The PDK used here is IHP SG13G2 with a modified .lib file: the timing, capacitance and power values were changed, while the .lef, .gds and wire RC files are unchanged. All results below are for the modified .lib, and differ from what the original PDK gives.

==> src/rtl/rv32e_mem_arbiter.sv <==
// Shares one memory port between rv32e instruction fetch and data access.
// Data wins by default; a bounded data-grant streak guarantees fetch progress.
module rv32e_mem_arbiter #(
   parameter int ADDR_W       = 32,
   parameter int DATA_W       = 32,
   parameter int MAX_D_STREAK = 4
) (
   input  logic                clk,
   input  logic                reset,
   input  logic                i_req,
   input  logic [ADDR_W-1:0]   i_addr,
   output logic                i_gnt,
   output logic                i_rvalid,
   output logic [DATA_W-1:0]   i_rdata,
   input  logic                d_req,
   input  logic                d_we,
   input  logic [DATA_W/8-1:0] d_be,
   input  logic [ADDR_W-1:0]   d_addr,
   input  logic [DATA_W-1:0]   d_wdata,
   output logic                d_gnt,
   output logic                d_rvalid,
   output logic [DATA_W-1:0]   d_rdata,
   output logic                mem_req,
   output logic                mem_we,
   output logic [DATA_W/8-1:0] mem_be,
   output logic [ADDR_W-1:0]   mem_addr,
   output logic [DATA_W-1:0]   mem_wdata,
   input  logic                mem_gnt,
   input  logic                mem_rvalid,
   input  logic [DATA_W-1:0]   mem_rdata,
   output logic                err_spurious
);

   localparam int BE_W     = DATA_W / 8;
   localparam int STREAK_W = $clog2(MAX_D_STREAK + 1);

   typedef enum logic [1:0] {
      ST_IDLE = 2'd0,
      ST_REQ  = 2'd1,
      ST_RESP = 2'd2
   } state_e;

   state_e                state_q, state_d;
   logic                  owner_data_q, owner_data_d;
   logic [STREAK_W-1:0]   streak_q, streak_d;
   logic                  mem_req_q, mem_req_d;
   logic                  mem_we_q, mem_we_d;
   logic [BE_W-1:0]       mem_be_q, mem_be_d;
   logic [ADDR_W-1:0]     mem_addr_q, mem_addr_d;
   logic [DATA_W-1:0]     mem_wdata_q, mem_wdata_d;
   logic                  i_rvalid_q, i_rvalid_d;
   logic                  d_rvalid_q, d_rvalid_d;
   logic [DATA_W-1:0]     i_rdata_q, i_rdata_d;
   logic [DATA_W-1:0]     d_rdata_q, d_rdata_d;
   logic                  err_q, err_d;

   logic                  streak_max_s;
   logic                  grant_d_s;
   logic                  grant_i_s;
   logic                  resp_done_s;

   assign streak_max_s = (streak_q == STREAK_W'(MAX_D_STREAK));
   assign resp_done_s  = (state_q == ST_RESP) && mem_rvalid;

   // Winner selection; only meaningful while idle.
   always_comb begin
      grant_d_s = 1'b0;
      grant_i_s = 1'b0;
      if (state_q == ST_IDLE) begin
         if (d_req && !(i_req && streak_max_s)) begin
            grant_d_s = 1'b1;
         end else if (i_req) begin
            grant_i_s = 1'b1;
         end else begin
            grant_d_s = 1'b0;
            grant_i_s = 1'b0;
         end
      end else begin
         grant_d_s = 1'b0;
         grant_i_s = 1'b0;
      end
   end

   // FSM state register.
   always_ff @(posedge clk or negedge reset) begin
      if (!reset) begin
         state_q <= ST_IDLE;
      end else begin
         state_q <= state_d;
      end
   end

   // FSM next-state logic.
   always_comb begin
      state_d = state_q;
      case (state_q)
         ST_IDLE: begin
            if (grant_d_s || grant_i_s) begin
               state_d = ST_REQ;
            end else begin
               state_d = ST_IDLE;
            end
         end
         ST_REQ: begin
            if (mem_gnt) begin
               state_d = ST_RESP;
            end else begin
               state_d = ST_REQ;
            end
         end
         ST_RESP: begin
            if (mem_rvalid) begin
               state_d = ST_IDLE;
            end else begin
               state_d = ST_RESP;
            end
         end
         default: state_d = ST_IDLE;
      endcase
   end

   // FSM outputs: grants are combinational, everything else comes from flops.
   always_comb begin
      i_gnt        = grant_i_s;
      d_gnt        = grant_d_s;
      i_rvalid     = i_rvalid_q;
      i_rdata      = i_rdata_q;
      d_rvalid     = d_rvalid_q;
      d_rdata      = d_rdata_q;
      mem_req      = mem_req_q;
      mem_we       = mem_we_q;
      mem_be       = mem_be_q;
      mem_addr     = mem_addr_q;
      mem_wdata    = mem_wdata_q;
      err_spurious = err_q;
   end

   // Command capture, streak bookkeeping and response steering.
   always_comb begin
      owner_data_d = owner_data_q;
      streak_d     = streak_q;
      mem_req_d    = mem_req_q;
      mem_we_d     = mem_we_q;
      mem_be_d     = mem_be_q;
      mem_addr_d   = mem_addr_q;
      mem_wdata_d  = mem_wdata_q;

      if (grant_d_s) begin
         owner_data_d = 1'b1;
         mem_req_d    = 1'b1;
         mem_we_d     = d_we;
         mem_be_d     = d_be;
         mem_addr_d   = d_addr;
         mem_wdata_d  = d_wdata;
         // Only data grants that make a fetch wait count toward the streak.
         if (!i_req) begin
            streak_d = {STREAK_W{1'b0}};
         end else if (streak_max_s) begin
            streak_d = streak_q;
         end else begin
            streak_d = streak_q + STREAK_W'(1);
         end
      end else if (grant_i_s) begin
         owner_data_d = 1'b0;
         mem_req_d    = 1'b1;
         mem_we_d     = 1'b0;
         mem_be_d     = {BE_W{1'b1}};
         mem_addr_d   = i_addr;
         mem_wdata_d  = {DATA_W{1'b0}};
         streak_d     = {STREAK_W{1'b0}};
      end else if ((state_q == ST_REQ) && mem_gnt) begin
         mem_req_d = 1'b0;
      end else begin
         mem_req_d = mem_req_q;
      end

      i_rvalid_d = resp_done_s && !owner_data_q;
      d_rvalid_d = resp_done_s && owner_data_q;

      if (i_rvalid_d) begin
         i_rdata_d = mem_rdata;
      end else begin
         i_rdata_d = i_rdata_q;
      end

      if (d_rvalid_d) begin
         d_rdata_d = mem_we_q ? {DATA_W{1'b0}} : mem_rdata;
      end else begin
         d_rdata_d = d_rdata_q;
      end

      err_d = err_q || (mem_rvalid && (state_q != ST_RESP));
   end

   // Datapath and status registers.
   always_ff @(posedge clk or negedge reset) begin
      if (!reset) begin
         owner_data_q <= 1'b0;
         streak_q     <= {STREAK_W{1'b0}};
         mem_req_q    <= 1'b0;
         mem_we_q     <= 1'b0;
         mem_be_q     <= {BE_W{1'b0}};
         mem_addr_q   <= {ADDR_W{1'b0}};
         mem_wdata_q  <= {DATA_W{1'b0}};
         i_rvalid_q   <= 1'b0;
         d_rvalid_q   <= 1'b0;
         i_rdata_q    <= {DATA_W{1'b0}};
         d_rdata_q    <= {DATA_W{1'b0}};
         err_q        <= 1'b0;
      end else begin
         owner_data_q <= owner_data_d;
         streak_q     <= streak_d;
         mem_req_q    <= mem_req_d;
         mem_we_q     <= mem_we_d;
         mem_be_q     <= mem_be_d;
         mem_addr_q   <= mem_addr_d;
         mem_wdata_q  <= mem_wdata_d;
         i_rvalid_q   <= i_rvalid_d;
         d_rvalid_q   <= d_rvalid_d;
         i_rdata_q    <= i_rdata_d;
         d_rdata_q    <= d_rdata_d;
         err_q        <= err_d;
      end
   end

endmodule

==> config.mk <==
export PLATFORM = ihp-sg13g2
export DESIGN_NAME = rv32e_mem_arbiter
export DESIGN_NICKNAME = d
export VERILOG_FILES = /design/src/rtl/rv32e_mem_arbiter.sv
export SDC_FILE = /design/constraint.sdc
export NUM_CORES = 1
export LEC_CHECK = 0
export BUFFER_PORTS_ARGS = -buffer_cell sg13g2_buf_2
export CAP_MARGIN = 20
export CORE_ASPECT_RATIO = 2
export CORE_MARGIN = 22
export CORE_UTILIZATION = 35
export CTS_CLUSTER_DIAMETER = 200
export DETAILED_ROUTE_END_ITERATION = 6
export HOLD_SLACK_MARGIN = 0.03
export LIB_FILES = /design/modified/sg13g2_stdcell_typ_1p20V_25C.lib
export PLACE_DENSITY_LB_ADDON = 0.3
export SYNTH_ARGS = -nofsm -noshare
export SYNTH_HDL_FRONTEND = slang
export SYNTH_SLANG_ARGS = --single-unit
export TNS_END_PERCENT = 50
==> constraint.sdc <==
create_clock -name clk -period 1.4 [get_ports clk]
set_input_delay 0.21 -clock clk [delete_from_list [all_inputs] [get_ports clk]]
set_output_delay 0.21 -clock clk [all_outputs]
set_load 0.01 [all_outputs]
==> ihp-sg13g2_excerpts/config.mk <==
# Some lines of ihp-sg13g2/config.mk
# The design's config.mk overrides what is set with ?=.
export DONT_USE_CELLS += \
sg13g2_lgcp_1 \
sg13g2_sighold \
sg13g2_slgcp_1 \
sg13g2_dfrbp_2
export MIN_ROUTING_LAYER    ?= Metal2
export MAX_ROUTING_LAYER    ?= Metal5
==> ihp-sg13g2_excerpts/tech.lef <==
# Some lines of ihp-sg13g2/lef/sg13g2_tech.lef
LAYER Metal1
  TYPE ROUTING ;
  DIRECTION HORIZONTAL ;
  PITCH 0.42 ;
  WIDTH 0.16 ;
END Metal1
LAYER Metal2
  TYPE ROUTING ;
  DIRECTION VERTICAL ;
  PITCH 0.48 ;
  WIDTH 0.20 ;
END Metal2
LAYER Metal3
  TYPE ROUTING ;
  DIRECTION HORIZONTAL ;
  PITCH 0.42 ;
  WIDTH 0.20 ;
END Metal3
LAYER Metal4
  TYPE ROUTING ;
  DIRECTION VERTICAL ;
  PITCH 0.48 ;
  WIDTH 0.20 ;
END Metal4
LAYER Metal5
  TYPE ROUTING ;
  DIRECTION HORIZONTAL ;
  PITCH 0.42 ;
  WIDTH 0.20 ;
END Metal5
# Some lines of ihp-sg13g2/lef/sg13g2_stdcell.lef
SITE CoreSite
  CLASS CORE ;
  SIZE 0.48 BY 3.78 ;
END CoreSite
==> ihp-sg13g2_excerpts/setRC.tcl <==
# Some lines of ihp-sg13g2/setRC.tcl
# kohm/um and pF/um, for estimates until the routed wires are extracted.
set_layer_rc -layer Metal2 -resistance 2.53519E-03 -capacitance 1.69121E-04
set_layer_rc -layer Metal3 -resistance 1.54329E-03 -capacitance 1.82832E-04
set_layer_rc -layer Metal4 -resistance 6.31424E-04 -capacitance 1.66454E-04
set_layer_rc -layer Metal5 -resistance 6.84051E-04 -capacitance 8.57431E-05
set_wire_rc -signal -resistance 2.07259E-03 -capacitance 1.73072E-04
set_wire_rc -clock -resistance 2.48603E-03 -capacitance 1.44812E-04
==> ihp-sg13g2_excerpts/modified/cells.lib <==
/* Modified .lib (not the original IHP SG13G2 values) */
/* An excerpt, not the whole library; the values are the modified ones that the flow read. Cells:
   for some kinds of gate, the type with the most instances after synthesis of run 1. Some cells of
   the worst setup path after layout of run 1 are included. Some of that path's arcs have their
   delay table, with only the index points near the path's slews and loads. Of an arc's conditions,
   only those that set its delay on the path are kept. The other tables are samples, cut to their
   first index points. Other cells, attributes and tables are omitted. */
/* /design/modified/sg13g2_stdcell_typ_1p20V_25C.lib (modified) */
library (sg13g2_stdcell_typ_1p20V_25C) {
  delay_model : table_lookup;
  capacitive_load_unit (1,pf);
  leakage_power_unit : "1pW";
  time_unit : "1ns";
  voltage_unit : "1V";
  nom_voltage : 1.2;
  power_lut_template (POWER_7x7ds1) {
    variable_1 : input_transition_time;
    variable_2 : total_output_net_capacitance;
  }
  lu_table_template (TIMING_DELAY_7x7ds1) {
    variable_1 : input_net_transition;
    variable_2 : total_output_net_capacitance;
  }
  power_lut_template (passive_POWER_7x1ds1) {
    variable_1 : input_transition_time;
  }
  cell (sg13g2_a21o_1) {
    area : 12.7008;
    cell_leakage_power : 113.973;
    pin (X) {
      direction : "output";
      function : "((A1*A2)+B1)";
      timing () {
        related_pin : "A2";
        timing_sense : positive_unate;
        timing_type : combinational;
        when : "!B1";
        cell_rise (TIMING_DELAY_7x7ds1) {
          index_1 ("0.0186, 0.0966, 0.174");
          index_2 ("0.001, 0.0234");
          values ( \
            "0.0855378, 0.156831", \
            "0.11909, 0.190811", \
            "0.143593, 0.21642" \
          );
        }
      }
    }
    pin (A1) {
      direction : "input";
      capacitance : 0.00233712;
    }
    pin (A2) {
      direction : "input";
      capacitance : 0.00241431;
    }
    pin (B1) {
      direction : "input";
      capacitance : 0.0022632;
    }
  }
  cell (sg13g2_and2_1) {
    area : 9.072;
    cell_leakage_power : 141.738;
    pin (X) {
      direction : "output";
      function : "(A*B)";
      timing () {
        related_pin : "A";
        timing_sense : positive_unate;
        timing_type : combinational;
        cell_rise (TIMING_DELAY_7x7ds1) {
          index_1 ("0.0186, 0.0966");
          index_2 ("0.001, 0.0234, 0.039");
          values ( \
            "0.0450823, 0.0918558, 0.121574", \
            "0.0669713, 0.114407, 0.144073" \
          );
        }
      }
    }
    pin (A) {
      direction : "input";
      capacitance : 0.00269511;
    }
    pin (B) {
      direction : "input";
      capacitance : 0.00268829;
    }
  }
  cell (sg13g2_buf_2) {
    area : 9.072;
    pin (X) {
      direction : "output";
      function : "A";
      timing () {
        related_pin : "A";
        timing_sense : positive_unate;
        timing_type : combinational;
        cell_rise (TIMING_DELAY_7x7ds1) {
          index_1 ("0.0186, 0.0966, 0.174");
          index_2 ("0.001, 0.0468, 0.078");
          values ( \
            "0.0644785, 0.145132, 0.195462", \
            "0.107535, 0.189431, 0.239706", \
            "0.135393, 0.218993, 0.269345" \
          );
        }
      }
    }
    pin (A) {
      direction : "input";
      capacitance : 0.00298596;
    }
  }
  cell (sg13g2_buf_8) {
    area : 23.5872;
    cell_leakage_power : 561.079;
    pin (X) {
      direction : "output";
      function : "A";
    }
    pin (A) {
      direction : "input";
      capacitance : 0.00976499;
    }
  }
  cell (sg13g2_dfrbpq_1) {
    area : 48.9888;
    cell_leakage_power : 566.673;
    pin (Q) {
      direction : "output";
      function : "IQ";
      timing () {
        related_pin : "CLK";
        timing_sense : non_unate;
        timing_type : rising_edge;
        cell_rise (TIMING_DELAY_7x7ds1) {
          index_1 ("0.0186, 0.0966");
          index_2 ("0.001, 0.0234");
          values ( \
            "0.15006, 0.212694", \
            "0.186128, 0.249314" \
          );
        }
      }
    }
    pin (CLK) {
      direction : "input";
      capacitance : 0.00290816;
      internal_power () {
        rise_power (passive_POWER_7x1ds1) {
          index_1 ("0.0186, 0.0966, 0.174");
          values ( \
            "0.0108259, 0.0104473, 0.0104732" \
          );
        }
      }
    }
    pin (D) {
      direction : "input";
      capacitance : 0.0014906;
    }
    pin (RESET_B) {
      direction : "input";
      capacitance : 0.00534099;
    }
    ff (IQ,IQN) {
      clear : "RESET_B'";
      clocked_on : "CLK";
      next_state : "D";
    }
  }
  cell (sg13g2_inv_1) {
    area : 5.4432;
    cell_leakage_power : 53.5527;
    pin (Y) {
      direction : "output";
      function : "!(A)";
      timing () {
        related_pin : "A";
        timing_sense : negative_unate;
        timing_type : combinational;
        cell_rise (TIMING_DELAY_7x7ds1) {
          index_1 ("0.0186, 0.0966");
          index_2 ("0.001, 0.0234");
          values ( \
            "0.0150122, 0.0619747", \
            "0.0290784, 0.0929867" \
          );
        }
      }
    }
    pin (A) {
      direction : "input";
      capacitance : 0.00252336;
    }
  }
  cell (sg13g2_mux2_1) {
    area : 18.144;
    cell_leakage_power : 251.266;
    pin (X) {
      direction : "output";
      function : "(!S*A0)+(S*A1)";
      timing () {
        related_pin : "A0";
        timing_sense : positive_unate;
        timing_type : combinational;
        cell_rise (TIMING_DELAY_7x7ds1) {
          index_1 ("0.0186, 0.0966");
          index_2 ("0.001, 0.0234");
          values ( \
            "0.0956479, 0.181146", \
            "0.138643, 0.224544" \
          );
        }
      }
      internal_power () {
        related_pin : "S";
        rise_power (POWER_7x7ds1) {
          index_1 ("0.0186, 0.0966, 0.174");
          index_2 ("0.001, 0.0234, 0.039");
          values ( \
            "0.0122536, 0.0127674, 0.0128046", \
            "0.0121303, 0.0126181, 0.0126969", \
            "0.0120882, 0.0124804, 0.0125635" \
          );
        }
      }
    }
    pin (A0) {
      direction : "input";
      capacitance : 0.0030308;
    }
    pin (A1) {
      direction : "input";
      capacitance : 0.00314422;
    }
    pin (S) {
      direction : "input";
      capacitance : 0.00550484;
    }
  }
  cell (sg13g2_nand2_1) {
    area : 7.2576;
    cell_leakage_power : 94.2449;
    pin (Y) {
      direction : "output";
      function : "!(A*B)";
      timing () {
        related_pin : "A";
        timing_sense : negative_unate;
        timing_type : combinational;
        cell_rise (TIMING_DELAY_7x7ds1) {
          index_1 ("0.0186, 0.0966, 0.174");
          index_2 ("0.001, 0.0234");
          values ( \
            "0.0174929, 0.0668824", \
            "0.0336533, 0.099725", \
            "0.0417181, 0.125747" \
          );
        }
      }
    }
    pin (A) {
      direction : "input";
      capacitance : 0.0023376;
    }
    pin (B) {
      direction : "input";
      capacitance : 0.00241228;
    }
  }
  cell (sg13g2_nor2_1) {
    area : 7.2576;
    cell_leakage_power : 56.388;
    pin (Y) {
      direction : "output";
      function : "!(A+B)";
      internal_power () {
        related_pin : "B";
        rise_power (POWER_7x7ds1) {
          index_1 ("0.0186, 0.0966, 0.174");
          index_2 ("0.001, 0.0234, 0.039");
          values ( \
            "0.00231879, 0.0027525, 0.0027551", \
            "0.0022322, 0.00248956, 0.00252643", \
            "0.00239216, 0.0024666, 0.00248637" \
          );
        }
      }
    }
    pin (A) {
      direction : "input";
      capacitance : 0.00264539;
    }
    pin (B) {
      direction : "input";
      capacitance : 0.00253958;
    }
  }
  cell (sg13g2_nor2b_1) {
    area : 9.072;
    pin (Y) {
      direction : "output";
      function : "!(A+!B_N)";
      timing () {
        related_pin : "B_N";
        timing_sense : positive_unate;
        timing_type : combinational;
        cell_rise (TIMING_DELAY_7x7ds1) {
          index_1 ("0.0186, 0.0966");
          index_2 ("0.001, 0.0234");
          values ( \
            "0.069015, 0.195071", \
            "0.101212, 0.227506" \
          );
        }
      }
    }
    pin (A) {
      direction : "input";
      capacitance : 0.00254343;
    }
    pin (B_N) {
      direction : "input";
      capacitance : 0.00197136;
    }
  }
  cell (sg13g2_nor2b_2) {
    area : 12.7008;
    pin (Y) {
      direction : "output";
      function : "!(A+!B_N)";
      timing () {
        related_pin : "B_N";
        timing_sense : positive_unate;
        timing_type : combinational;
        cell_rise (TIMING_DELAY_7x7ds1) {
          index_1 ("0.0186, 0.0966");
          index_2 ("0.001, 0.0468");
          values ( \
            "0.075415, 0.205423", \
            "0.111921, 0.242042" \
          );
        }
      }
    }
    pin (A) {
      direction : "input";
      capacitance : 0.00493434;
    }
    pin (B_N) {
      direction : "input";
      capacitance : 0.00233201;
    }
  }
  cell (sg13g2_o21ai_1) {
    area : 9.072;
    cell_leakage_power : 116.509;
    pin (Y) {
      direction : "output";
      function : "!((A1+A2)*B1)";
      timing () {
        related_pin : "A1";
        timing_sense : negative_unate;
        timing_type : combinational;
        cell_rise (TIMING_DELAY_7x7ds1) {
          index_1 ("0.0186, 0.0966, 0.174");
          index_2 ("0.001, 0.0234, 0.039");
          values ( \
            "0.0835519, 0.279534, 0.41373", \
            "0.119185, 0.32004, 0.45459", \
            "0.142355, 0.354706, 0.489749" \
          );
        }
      }
    }
    pin (A1) {
      direction : "input";
      capacitance : 0.0032704;
    }
    pin (A2) {
      direction : "input";
      capacitance : 0.00324038;
    }
    pin (B1) {
      direction : "input";
      capacitance : 0.00311334;
    }
  }
  cell (sg13g2_or2_1) {
    area : 9.072;
    cell_leakage_power : 89.6181;
    pin (X) {
      direction : "output";
      function : "(A+B)";
      timing () {
        related_pin : "A";
        timing_sense : positive_unate;
        timing_type : combinational;
        cell_rise (TIMING_DELAY_7x7ds1) {
          index_1 ("0.0186, 0.0966");
          index_2 ("0.001, 0.0234, 0.039");
          values ( \
            "0.0698947, 0.151703, 0.20556", \
            "0.115978, 0.198435, 0.252357" \
          );
        }
      }
    }
    pin (A) {
      direction : "input";
      capacitance : 0.00199969;
    }
    pin (B) {
      direction : "input";
      capacitance : 0.00186067;
    }
  }
  cell (sg13g2_xnor2_1) {
    area : 14.5152;
    cell_leakage_power : 126.599;
    pin (Y) {
      direction : "output";
      function : "!(A^B)";
      timing () {
        related_pin : "A";
        timing_sense : non_unate;
        timing_type : combinational;
        cell_rise (TIMING_DELAY_7x7ds1) {
          index_1 ("0.0186, 0.0966, 0.174");
          index_2 ("0.001, 0.0234");
          values ( \
            "0.0630995, 0.216241", \
            "0.0950478, 0.253556", \
            "0.114895, 0.285786" \
          );
        }
      }
    }
    pin (A) {
      direction : "input";
      capacitance : 0.00573423;
    }
    pin (B) {
      direction : "input";
      capacitance : 0.00519008;
    }
  }
}
# results with the modified .lib
; ---- The excerpt's cells in the synthesized netlist of run 1
[synth_cells_by_type]
columns = lib_cell, count, total_area_um2
row1 = dfrbpq_1, 143, 7005.4
row2 = nor2_1, 106, 769.3
row3 = o21ai_1, 39, 353.8
row4 = a21o_1, 36, 457.2
row5 = nand2_1, 35, 254.0
row6 = nor2b_1, 34, 308.4
row7 = mux2_1, 33, 598.8
row8 = buf_8, 15, 353.8
row9 = buf_2, 12, 108.9
row10 = inv_1, 10, 54.4
row11 = nor2b_2, 2, 25.4
row12 = and2_1, 2, 18.1
row13 = xnor2_1, 1, 14.5
row14 = or2_1, 1, 9.1
row15 = types not in the excerpt (11), 97, 1063.2
row16 = all cells, 566, 11394.4

; ---- Worst setup path after layout of run 1, arc by arc
; With extracted wires. A load is pins plus wire; the timer also models wire resistance, so a delay can differ from the table's value at that load.
[layout_path_start]
kind = register to output
launch_clk_at_ns = 0.4519
[layout_arcs]
columns = lib_cell, arc, edge_in_out, wire_delay_in_ns, input_slew_ns, load_pF, cell_delay_ns
row1 = dfrbpq_1, CLK -> Q, rise -> rise, 0.0000, 0.0305, 0.0164, 0.1985
row2 = nor2b_2, B_N -> Y, rise -> rise, 0.0002, 0.0715, 0.0096, 0.1246
row3 = a21o_1, A2 -> X, rise -> rise, 0.0001, 0.0631, 0.0063, 0.1216
row4 = nor2b_1, B_N -> Y, rise -> rise, 0.0000, 0.0407, 0.0037, 0.0932
row5 = buf_2, A -> X, rise -> rise, 0.0000, 0.0513, 0.0155, 0.1081
[layout_capture]
arrival_ns = 1.0985
t_required_ns = 1.1900
slack_ns = 0.0915

# results with the modified .lib
==> flow_metrics.py, run 1 <==
metrics = {
    "status": {
        "outcome": "finished with violations",
        "violations": "fanout limit",
    },
    "final_layout": {
        "final_cell_mix": "buf_2, dfrbpq_1, dlygate4sd3_1",
        "num_antenna_cells": 0,
        "drive_above_1_share_pct": 33.64,
        "areaGrowthSynthToFinish_pct": 58.46,
        "fill_cells": 1638,
        "nNetsFinal": 1226,
        "finish.instance_area_mm2": 0.01806,
        "final_cells": 1100,
        "layout_commonest_cell": "buf_2",
    },
    "worst_hold_path": {
        "hold-path-cell-count": 4,
        "hold_path.class": "in -> reg",
    },
    "global_route": {
        "antenna_found_initial": 0,
        "grt_first_pass_wirelength_um": 50510,
        "gr-total-overflow": 0,
        "grt_start_max_net_pins": 17,
        "grt_pass1_vias": 6669,
        "gr-usage-all-layers_pct": 8.987,
    },
    "sta": {
        "setup_tns_ns": 0,
        "tightest_slew_ns": 0.2822,
        "max_slew_margin_pct": 88.75,
        "timing.hold.ws_ns": 0.05613,
        "skew_ns": 0.004641,
        "period_share_pct": 93.46,
        "finalCriticalPeriod_ns": 1.309,
        "layout_setup_ws_ns": 0.09150,
        "rsz0062_at_grt": "no",
        "setup_viol": 0,
        "drv_fanout": 1,
        "max_freq_ghz": 0.7642,
        "report.final.slew_viol_count": 0,
        "hold_viol": 0,
    },
    "floorplanning": {
        "io_pins": 278,
        "nWellTaps": 0,
        "die_height_um": 299.2,
        "rows": 67,
        "dieArea_mm2": 0.05133,
        "dieWidth_um": 171.6,
        "start_util_pct": 35.37,
        "core_area_mm2": 0.03221,
    },
    "worst_setup_path": {
        "cp-startpoint": "streak_q[2]",
        "ff2ff_setup_slack_ns": 0.16,
        "crit_path_end": "i_gnt",
        "r2r_start": "state_q[0]",
        "crit_path_max_fanout": 3,
        "worstSetupPathType": "reg -> out",
        "worstSetupStartpointType": "flop",
        "cp-end-kind": "output port",
        "crit_required_ns": 1.19,
        "rr_worst_depth": 5,
        "crit_arrival_ns": 1.10,
        "rr_endpoint": "mem_addr[22]",
    },
    "route": {
        "drt-initial-drc-count": 287,
        "vias": 6111,
        "routedWlPerCell_um": 31.04,
        "dr.pass1.iters": 5,
        "routed_wl_um": 34140,
        "via_per_inst": 5.555,
        "drc": 0,
        "drtAntennaViolNets": 0,
    },
    "synth": {
        "synth_cell_types": 25,
        "ys_ff_latch": 143,
        "synth_area_mm2": 0.01139,
        "syn_avg_cell_area_um2": 20.13,
        "syn_nets": 705,
        "yosys_warnings": 1,
        "synth-seq-area-share_pct": 61.48,
        "syn_inst": 566,
    },
    "clock_tree": {
        "htreeDepth": 5,
        "cts_sinks": 143,
        "cts_made_buffers": 49,
        "cts_tree": "done",
        "worstSkewPairLatency_ns": 0.45,
        "path_clk_slew_ns": 0.03,
        "ctsLongestPathBuffers": 3,
        "cts_root_buf": "buf_8",
    },
    "placement": {
        "place.gp.congestion": 0.6270,
        "dpl.cell_count": 895,
        "place_area_mm2": 0.01413,
        "dp_slack_ns": 0.1094,
        "hpwl_um": 24470,
        "place.port_buffers": 277,
    },
    "power": {
        "p_leak_uw": 0.7488,
        "irDropWorstVdd_uv": 8971,
        "p_per_area_mw_per_mm2": 1132,
    },
    "job": {
        "maxCapViolCount": 0,
    },
}
[metal layers]
metal | routed length, um | vias to the layer above | global-route usage [%] | share of wire (%)
Metal1 | - | 3087 | - | -
Metal3 | 15660 | 177 | 14.26 | 46
Metal2 | 17350 | 2847 | 22.16 | 51
Metal5 | 0 | - | 0 | 0
Metal4 | 1131 | 0 | 0.3801 | 3.3
[critical path: stages, from the launching register on]
cell      delay, ns
dfrbpq_1       0.20
nor2b_2        0.12
a21o_1         0.12
nor2b_1        0.09
buf_2          0.11
[metrics by stage]
step	total power (uW)	util (%)
floorplan	11100	-
global placement	13450	43.85
detailed placement	13500	43.85
CTS	20360	55.93
global route	21290	56.05
finish	20430	56.05
[where the power goes]
group,switching [uW],internal (uW)
combinational,2460,3030
sequential,634,7810
clock,1590,4900
[sequential cells by signal, indices dropped and copies added, names as in the netlist]
name and cells:
d_rdata 32, d_rvalid 1, err_spurious 1, i_rdata 32, i_rvalid 1, mem_addr 32
mem_be 4, mem_req 1, mem_wdata 32, mem_we 1, owner_data_q 1, state_q 2
streak_q 3
[repair_timing]
action                                 in CTS  in global routing
resized for setup                           0                  2
hold buffers                              138                  0
setup endpoints to repair                   0                  9
setup buffers                               0                  3
endpoints found under the hold margin     140                  0
[cells in the mapped netlist]
cell type | instances | area, um^2
a21o_1 | 36 | 457.2
a21oi_1 | 7 | 63.50
a21oi_2 | 1 | 14.52
a221oi_1 | 32 | 464.5
and2_1 | 2 | 18.14
buf_1 | 14 | 101.6
buf_2 | 12 | 108.9
buf_4 | 4 | 58.06
buf_8 | 15 | 353.8
dfrbpq_1 | 143 | 7005
inv_1 | 10 | 54.43
mux2_1 | 33 | 598.8
nand2_1 | 35 | 254.0
nand2b_1 | 32 | 290.3
nand3_1 | 2 | 18.14
nand3b_1 | 1 | 12.70
nand4_1 | 1 | 10.89
nor2_1 | 106 | 769.3
nor2_2 | 1 | 10.89
nor2b_1 | 34 | 308.4
nor2b_2 | 2 | 25.40
nor3_1 | 2 | 18.14
o21ai_1 | 39 | 353.8
or2_1 | 1 | 9.072
xnor2_1 | 1 | 14.52
[worst min-delay path by stage]
stage,from,to,slack (ns)
2_1_floorplan,d_rdata[0],d_rdata[0],0.28
3_3_place_gp,d_rdata[20],d_rdata[20],0.26
3_5_place_dp,d_rdata[29],d_rdata[29],0.27
4_1_cts,i_req,streak_q[0],0.03
5_1_grt,reset,mem_wdata[10],0.05
6_report,i_req,streak_q[0],0.06
[logic make-up after synthesis]
kind of cell	after synthesis	synth area share, %
xor+xnor	1	0.1274
buf+inv	55	5.939
flops	143	61.48
compound gates	115	11.88
simple gates	219	15.32
mux	33	5.255
[layout make-up]
cell class	instances	area (um^2)	share of cell area, %
Sequential cell	143	7005	38.80
Timing Repair Buffer	515	5637	31.22
Multi-Input combinational cell	368	3718	20.59
Clock buffer	64	1640	9.085
Inverter	10	54.43	0.3015
Power figures use the tool's default switching activity.
==> run 2, diff against run 1 <==
- CORE_ASPECT_RATIO: 2 -> not set
- REMOVE_ABC_BUFFERS: not set -> 1
# results with the modified .lib
==> run 2 against run 1 <==
Against the previous run:
- maximum frequency is 0.48% lower
- global-route usage down 0.37 points
- count of clock-buffer cells in the layout unchanged
- clock skew is essentially flat
- worst setup slack worse by 0.0063 ns
- final area about the same
- first-iteration DRC count decreased by 26%
- the run still ends with fanout limit unresolved
- non-clock buffer count increased by 4
- combinational power down 2%
- largest power group unchanged
==> flow_metrics.py, run 2 (same netlist as run 1, synthesis figures left out) <==
metrics = {
    "status": {
        "outcome": "finished with violations",
        "violations": "fanout limit",
    },
    "route": {
        "drt-initial-drc-count": 212,
        "via_per_inst": 5.418,
        "dr.pass1.iters": 4,
        "routedWlPerCell_um": 29.52,
        "drtAntennaViolNets": 0,
        "routed_wl_um": 32590,
        "drc": 0,
        "vias": 5981,
    },
    "final_layout": {
        "finish.instance_area_mm2": 0.01807,
        "final_cell_mix": "buf_2, dfrbpq_1, dlygate4sd3_1",
        "fin_util_pct": 56.51,
        "nNetsFinal": 1230,
        "drive_above_1_share_pct": 33.42,
        "num_antenna_cells": 0,
        "fill_cells": 1636,
        "areaGrowthSynthToFinish_pct": 58.60,
        "layout_commonest_cell": "buf_2",
    },
    "worst_setup_path": {
        "rr_endpoint": "mem_addr[6]",
        "r2r_start": "state_q[1]",
        "cp-startpoint": "streak_q[2]",
        "ff2ff_setup_slack_ns": 0.16,
        "worstSetupStartpointType": "flop",
        "crit_path_max_fanout": 3,
        "rr_worst_depth": 5,
        "worstSetupPathType": "reg -> out",
        "cp-end-kind": "output port",
        "crit_required_ns": 1.19,
        "crit_arrival_ns": 1.10,
    },
    "sta": {
        "timing.hold.ws_ns": 0.07266,
        "rsz0062_at_grt": "yes",
        "report.final.slew_viol_count": 0,
        "finalCriticalPeriod_ns": 1.315,
        "skew_ns": 0.004802,
        "drv_fanout": 1,
        "hold_viol": 0,
        "max_slew_margin_pct": 88.28,
        "period_share_pct": 93.92,
        "tightest_slew_ns": 0.2938,
        "max_freq_ghz": 0.7606,
        "setup_viol": 0,
    },
    "clock_tree": {
        "cts_root_buf": "buf_8",
        "cts_sinks": 143,
        "cts_tree": "done",
        "worstSkewPairLatency_ns": 0.45,
        "cts_made_buffers": 49,
        "ctsLongestPathBuffers": 3,
        "path_clk_slew_ns": 0.03,
        "htreeDepth": 5,
    },
    "floorplanning": {
        "nWellTaps": 0,
        "dieArea_mm2": 0.05037,
        "core_area_mm2": 0.03198,
        "rows": 47,
        "die_height_um": 224.4,
        "dieWidth_um": 224.4,
        "io_pins": 278,
        "start_util_pct": 35.63,
    },
    "job": {
        "maxCapViolCount": 0,
    },
    "global_route": {
        "grt_start_max_net_pins": 17,
        "gr-usage-all-layers_pct": 8.617,
        "grt_first_pass_wirelength_um": 48940,
        "gr-total-overflow": 0,
        "antenna_found_initial": 0,
        "grt_pass1_vias": 6628,
    },
    "power": {
        "irDropWorstVdd_uv": 10450,
        "p_leak_uw": 0.7369,
        "p_per_area_mw_per_mm2": 1125,
    },
    "worst_hold_path": {
        "hold_path.class": "in -> reg",
        "hold_start": "i_req",
        "hold-path-cell-count": 3,
        "hold_end": "mem_addr[15]",
    },
    "placement": {
        "hpwl_um": 23940,
        "place.gp.congestion": 0.5964,
        "place_area_mm2": 0.01410,
        "place.port_buffers": 277,
    },
}
-- run 2: cell count changes in the layout (fill, tap and decap cells not counted) --
cell	previous run	this run
dlygate4sd3_1	138	140
buf_2	306	305
dfrbpq_1	143	141
buf_1	77	82
buf_8	39	37
dfrbpq_2	0	2
-- run 2: layout make-up --
cell class	count	area, um^2	area share (%)
Sequential cell	143	7009	38.79
Timing Repair Buffer	519	5650	31.27
Multi-Input combinational cell	368	3718	20.57
Clock buffer	64	1640	9.076
Inverter	10	54.43	0.3012
-- run 2: how the worst max path moves through the flow --
stage / to / slack (ns) / cells after the start
final: i_gnt / 0.09 / 4
after CTS: d_gnt / 0.03 / 5
after floorplan: i_rdata[0] / -1.04 / 3
after global placement: i_rdata[27] / 0.21 / 6
after detailed placement: mem_addr[30] / 0.06 / 7
after global routing: i_gnt / -0.0003 / 4
-- run 2: through the flow --
stage / setup slack (ns) / total power (uW) / std cells / TNS (ns)
floorplan: -1.037 / 10560 / 521 / -84.42
global placement: 0.2091 / 13400 / 895 / 0
detailed placement: 0.05717 / 13480 / 897 / 0
CTS: 0.02534 / 20420 / 1101 / 0
global route: -0.0003452 / 21290 / 1104 / -0.0003452
finish: 0.08517 / 20330 / 1104 / 0
-- run 2: what timing repair did --
item / in CTS / in global routing
resized for setup: 5 / 2
endpoints found under the setup margin: 1 / 10
pin swaps: 0 / 1
hold buffers: 140 / 0
hold endpoints to repair: 141 / 0
setup buffers: 0 / 3
-- run 2: where the power goes --
group          internal, uW  switching [uW]
logic                  3040            2350
registers              7810             626
clock network          4900            1600
total                 15800            4570
-- run 2: critical path, stage by stage, from the launching register on --
cell,delay [ns]
dfrbpq_2,0.19
nor2b_2,0.11
a21o_1,0.12
nor2b_1,0.11
buf_2,0.12
-- run 2: layer usage --
layer	GRT usage, %	wire length, um
Metal2	22.27	18350
Metal3	12.99	13560
Metal4	0.2871	680
Metal5	0	0
==> run 3, diff against run 2 <==
- CORE_UTILIZATION: 35 -> 49
# results with the modified .lib
==> run 3 against run 2 <==
Against the previous run:
- sequential share of layout area increased by 0.12 points
- largest cell class unchanged
- the flow still finishes with violations (fanout limit)
- critical endpoint is now d_gnt
- hold slack about the same
- highest routed layer is now Metal5
- total power increased by 1.1%
- worst setup slack got worse by 0.048 ns
- largest power group unchanged
- critical path depth increased by 3
- critical path type is now in -> out
- first-iteration DRC count increased by 120%
- core utilization increased by 22 points
==> flow_metrics.py, run 3 (same netlist as run 1, synthesis figures left out) <==
metrics = {
    "status": {
        "outcome": "finished with violations",
        "violations": "fanout limit",
    },
    "placement": {
        "place.gp.congestion": 0.6330,
        "hpwl_um": 23340,
        "place.port_buffers": 277,
        "dp_slack_ns": 0.1031,
        "place_area_mm2": 0.01406,
    },
    "worst_setup_path": {
        "worstSetupPathType": "in -> out",
        "path_common_cell": "buf_8",
        "crit_required_ns": 1.19,
        "cp-end-kind": "output port",
        "path_cells": "dlygate4sd3_1, buf_2, inv_1, a21oi_2, and2_2, buf_8, buf_8",
        "crit_path_max_fanout": 8,
        "cp_slowest_cell": "dlygate4sd3_1",
        "crit_arrival_ns": 1.15,
        "worstSetupStartpointType": "input pin",
        "slowest_delay_ns": 0.41,
    },
    "clock_tree": {
        "path_clk_slew_ns": 0.03,
        "cts_tree": "done",
        "cts_sinks": 143,
        "worstSkewPairLatency_ns": 0.45,
        "htreeDepth": 5,
        "cts_made_buffers": 49,
        "cts_setup_buffers": 0,
        "cts_root_buf": "buf_8",
        "ctsLongestPathBuffers": 3,
    },
    "sta": {
        "hold_viol": 0,
        "setup_viol": 0,
        "tightest_slew_ns": 0.2880,
        "period_share_pct": 97.32,
        "drv_fanout": 1,
        "rsz0062_at_grt": "no",
        "report.final.slew_viol_count": 0,
        "max_slew_margin_pct": 88.51,
        "skew_ns": 0.01003,
        "finalCriticalPeriod_ns": 1.362,
        "max_freq_ghz": 0.7340,
        "setup_tns_ns": 0,
        "timing.hold.ws_ns": 0.07311,
        "layout_setup_ws_ns": 0.03757,
    },
    "global_route": {
        "gr-usage-all-layers_pct": 11.92,
        "gr-total-overflow": 0,
        "antenna_found_initial": 0,
        "grt_first_pass_wirelength_um": 51290,
        "grt_start_max_net_pins": 17,
        "grt_pass1_vias": 6628,
    },
    "floorplanning": {
        "io_pins": 278,
        "die_height_um": 196.5,
        "dieWidth_um": 196.5,
        "dieArea_mm2": 0.03861,
        "rows": 40,
        "start_util_pct": 49.53,
        "core_area_mm2": 0.02301,
        "nWellTaps": 0,
    },
    "power": {
        "p_int_uw": 15770,
        "pwr-share-seq_pct": 41.4,
        "irDropWorstVdd_uv": 15860,
        "switching_share_pct": 23.24,
        "p_sw_uw": 4775,
        "p_leak_uw": 0.4012,
        "clock_power_share_pct": 31.7,
        "p_per_area_mw_per_mm2": 1141,
        "p_comb_share_pct": 26.9,
    },
    "final_layout": {
        "final_cell_mix": "buf_2, dfrbpq_1, dlygate4sd3_1",
        "drive_above_1_share_pct": 33.73,
        "layout_commonest_cell": "buf_2",
        "fill_cells": 819,
        "areaGrowthSynthToFinish_pct": 58.09,
        "finish.instance_area_mm2": 0.01801,
        "nNetsFinal": 1223,
        "num_antenna_cells": 0,
    },
    "worst_hold_path": {
        "hold_path.class": "in -> reg",
    },
    "route": {
        "drc": 0,
        "drt-initial-drc-count": 457,
        "dr.pass1.iters": 5,
        "vias": 6423,
        "routed_wl_um": 35360,
        "drtAntennaViolNets": 0,
        "via_per_inst": 5.855,
        "routedWlPerCell_um": 32.23,
    },
    "job": {
        "maxCapViolCount": 0,
    },
}
## run 3: cell count changes in the layout (fill, tap and decap cells not counted), sizes merged
cell         change
buf              -6
dlygate4sd3      -1
## run 3: worst paths after layout
path                        startpoint           to  slack, ns  depth (start not counted)
setup / recovery                 d_req        d_gnt       0.04                          7
hold reg to reg            d_rdata[27]  d_rdata[27]       0.27                          2
hold / removal                   i_req  streak_q[0]       0.07                          4
min in group asynchronous        reset  d_rdata[18]       0.08                          1
max in group asynchronous        reset    mem_be[3]       0.73                          3
setup reg to reg            state_q[1]  i_rdata[23]       0.12                          5
## run 3: layout make-up
type                       count  area, um^2  area share, %
sequential                   143        7009          38.91
timing repair buffer         512        5592          31.04
multi-input combinational    368        3718          20.64
clock buffer                  64        1640          9.106
inverter                      10       54.43         0.3022
## run 3: through the flow
step                      instances  total power, uW  util [%]
after floorplan                 521            10560         -
after global placement          894            13310     61.10
after detailed placement        894            13490     61.10
after CTS                      1097            20370     78.19
after global routing           1097            21330     78.30
final                          1097            20540     78.30
## run 3: routing by layer
| layer | share of wire (%) | track usage (%) | wire length, um |
|---|---|---|---|
| Metal5 | 0.11 | 0 | 40 |
| Metal4 | 8.4 | 2.154 | 2987 |
| Metal3 | 38 | 16.01 | 13420 |
| Metal2 | 53 | 31.60 | 18910 |
## run 3: what timing repair did
action,CTS,global route
endpoints found under the setup margin,1,9
gates cloned,0,0
hold buffers,139,0
endpoints found under the hold margin,140,0
resized for setup,5,7
## run 3: critical path: cells and delay by family
family	cells	cell delay, ns
buffers and inverters	5	0.75
AND/OR/NAND/NOR	1	0.12
AO/OA/AOI/OAI	1	0.07
## run 3: power by group through the flow
stage / Clock [uW] / Sequential (uW) / Combinational, uW
2_1_floorplan: 0 / 8690 / 1870
3_3_place_gp: 0 / 8430 / 4880
3_5_place_dp: 0 / 8490 / 5000
4_1_cts: 6530 / 8460 / 5380
5_1_grt: 6750 / 8630 / 5950
6_report: 6520 / 8500 / 5520
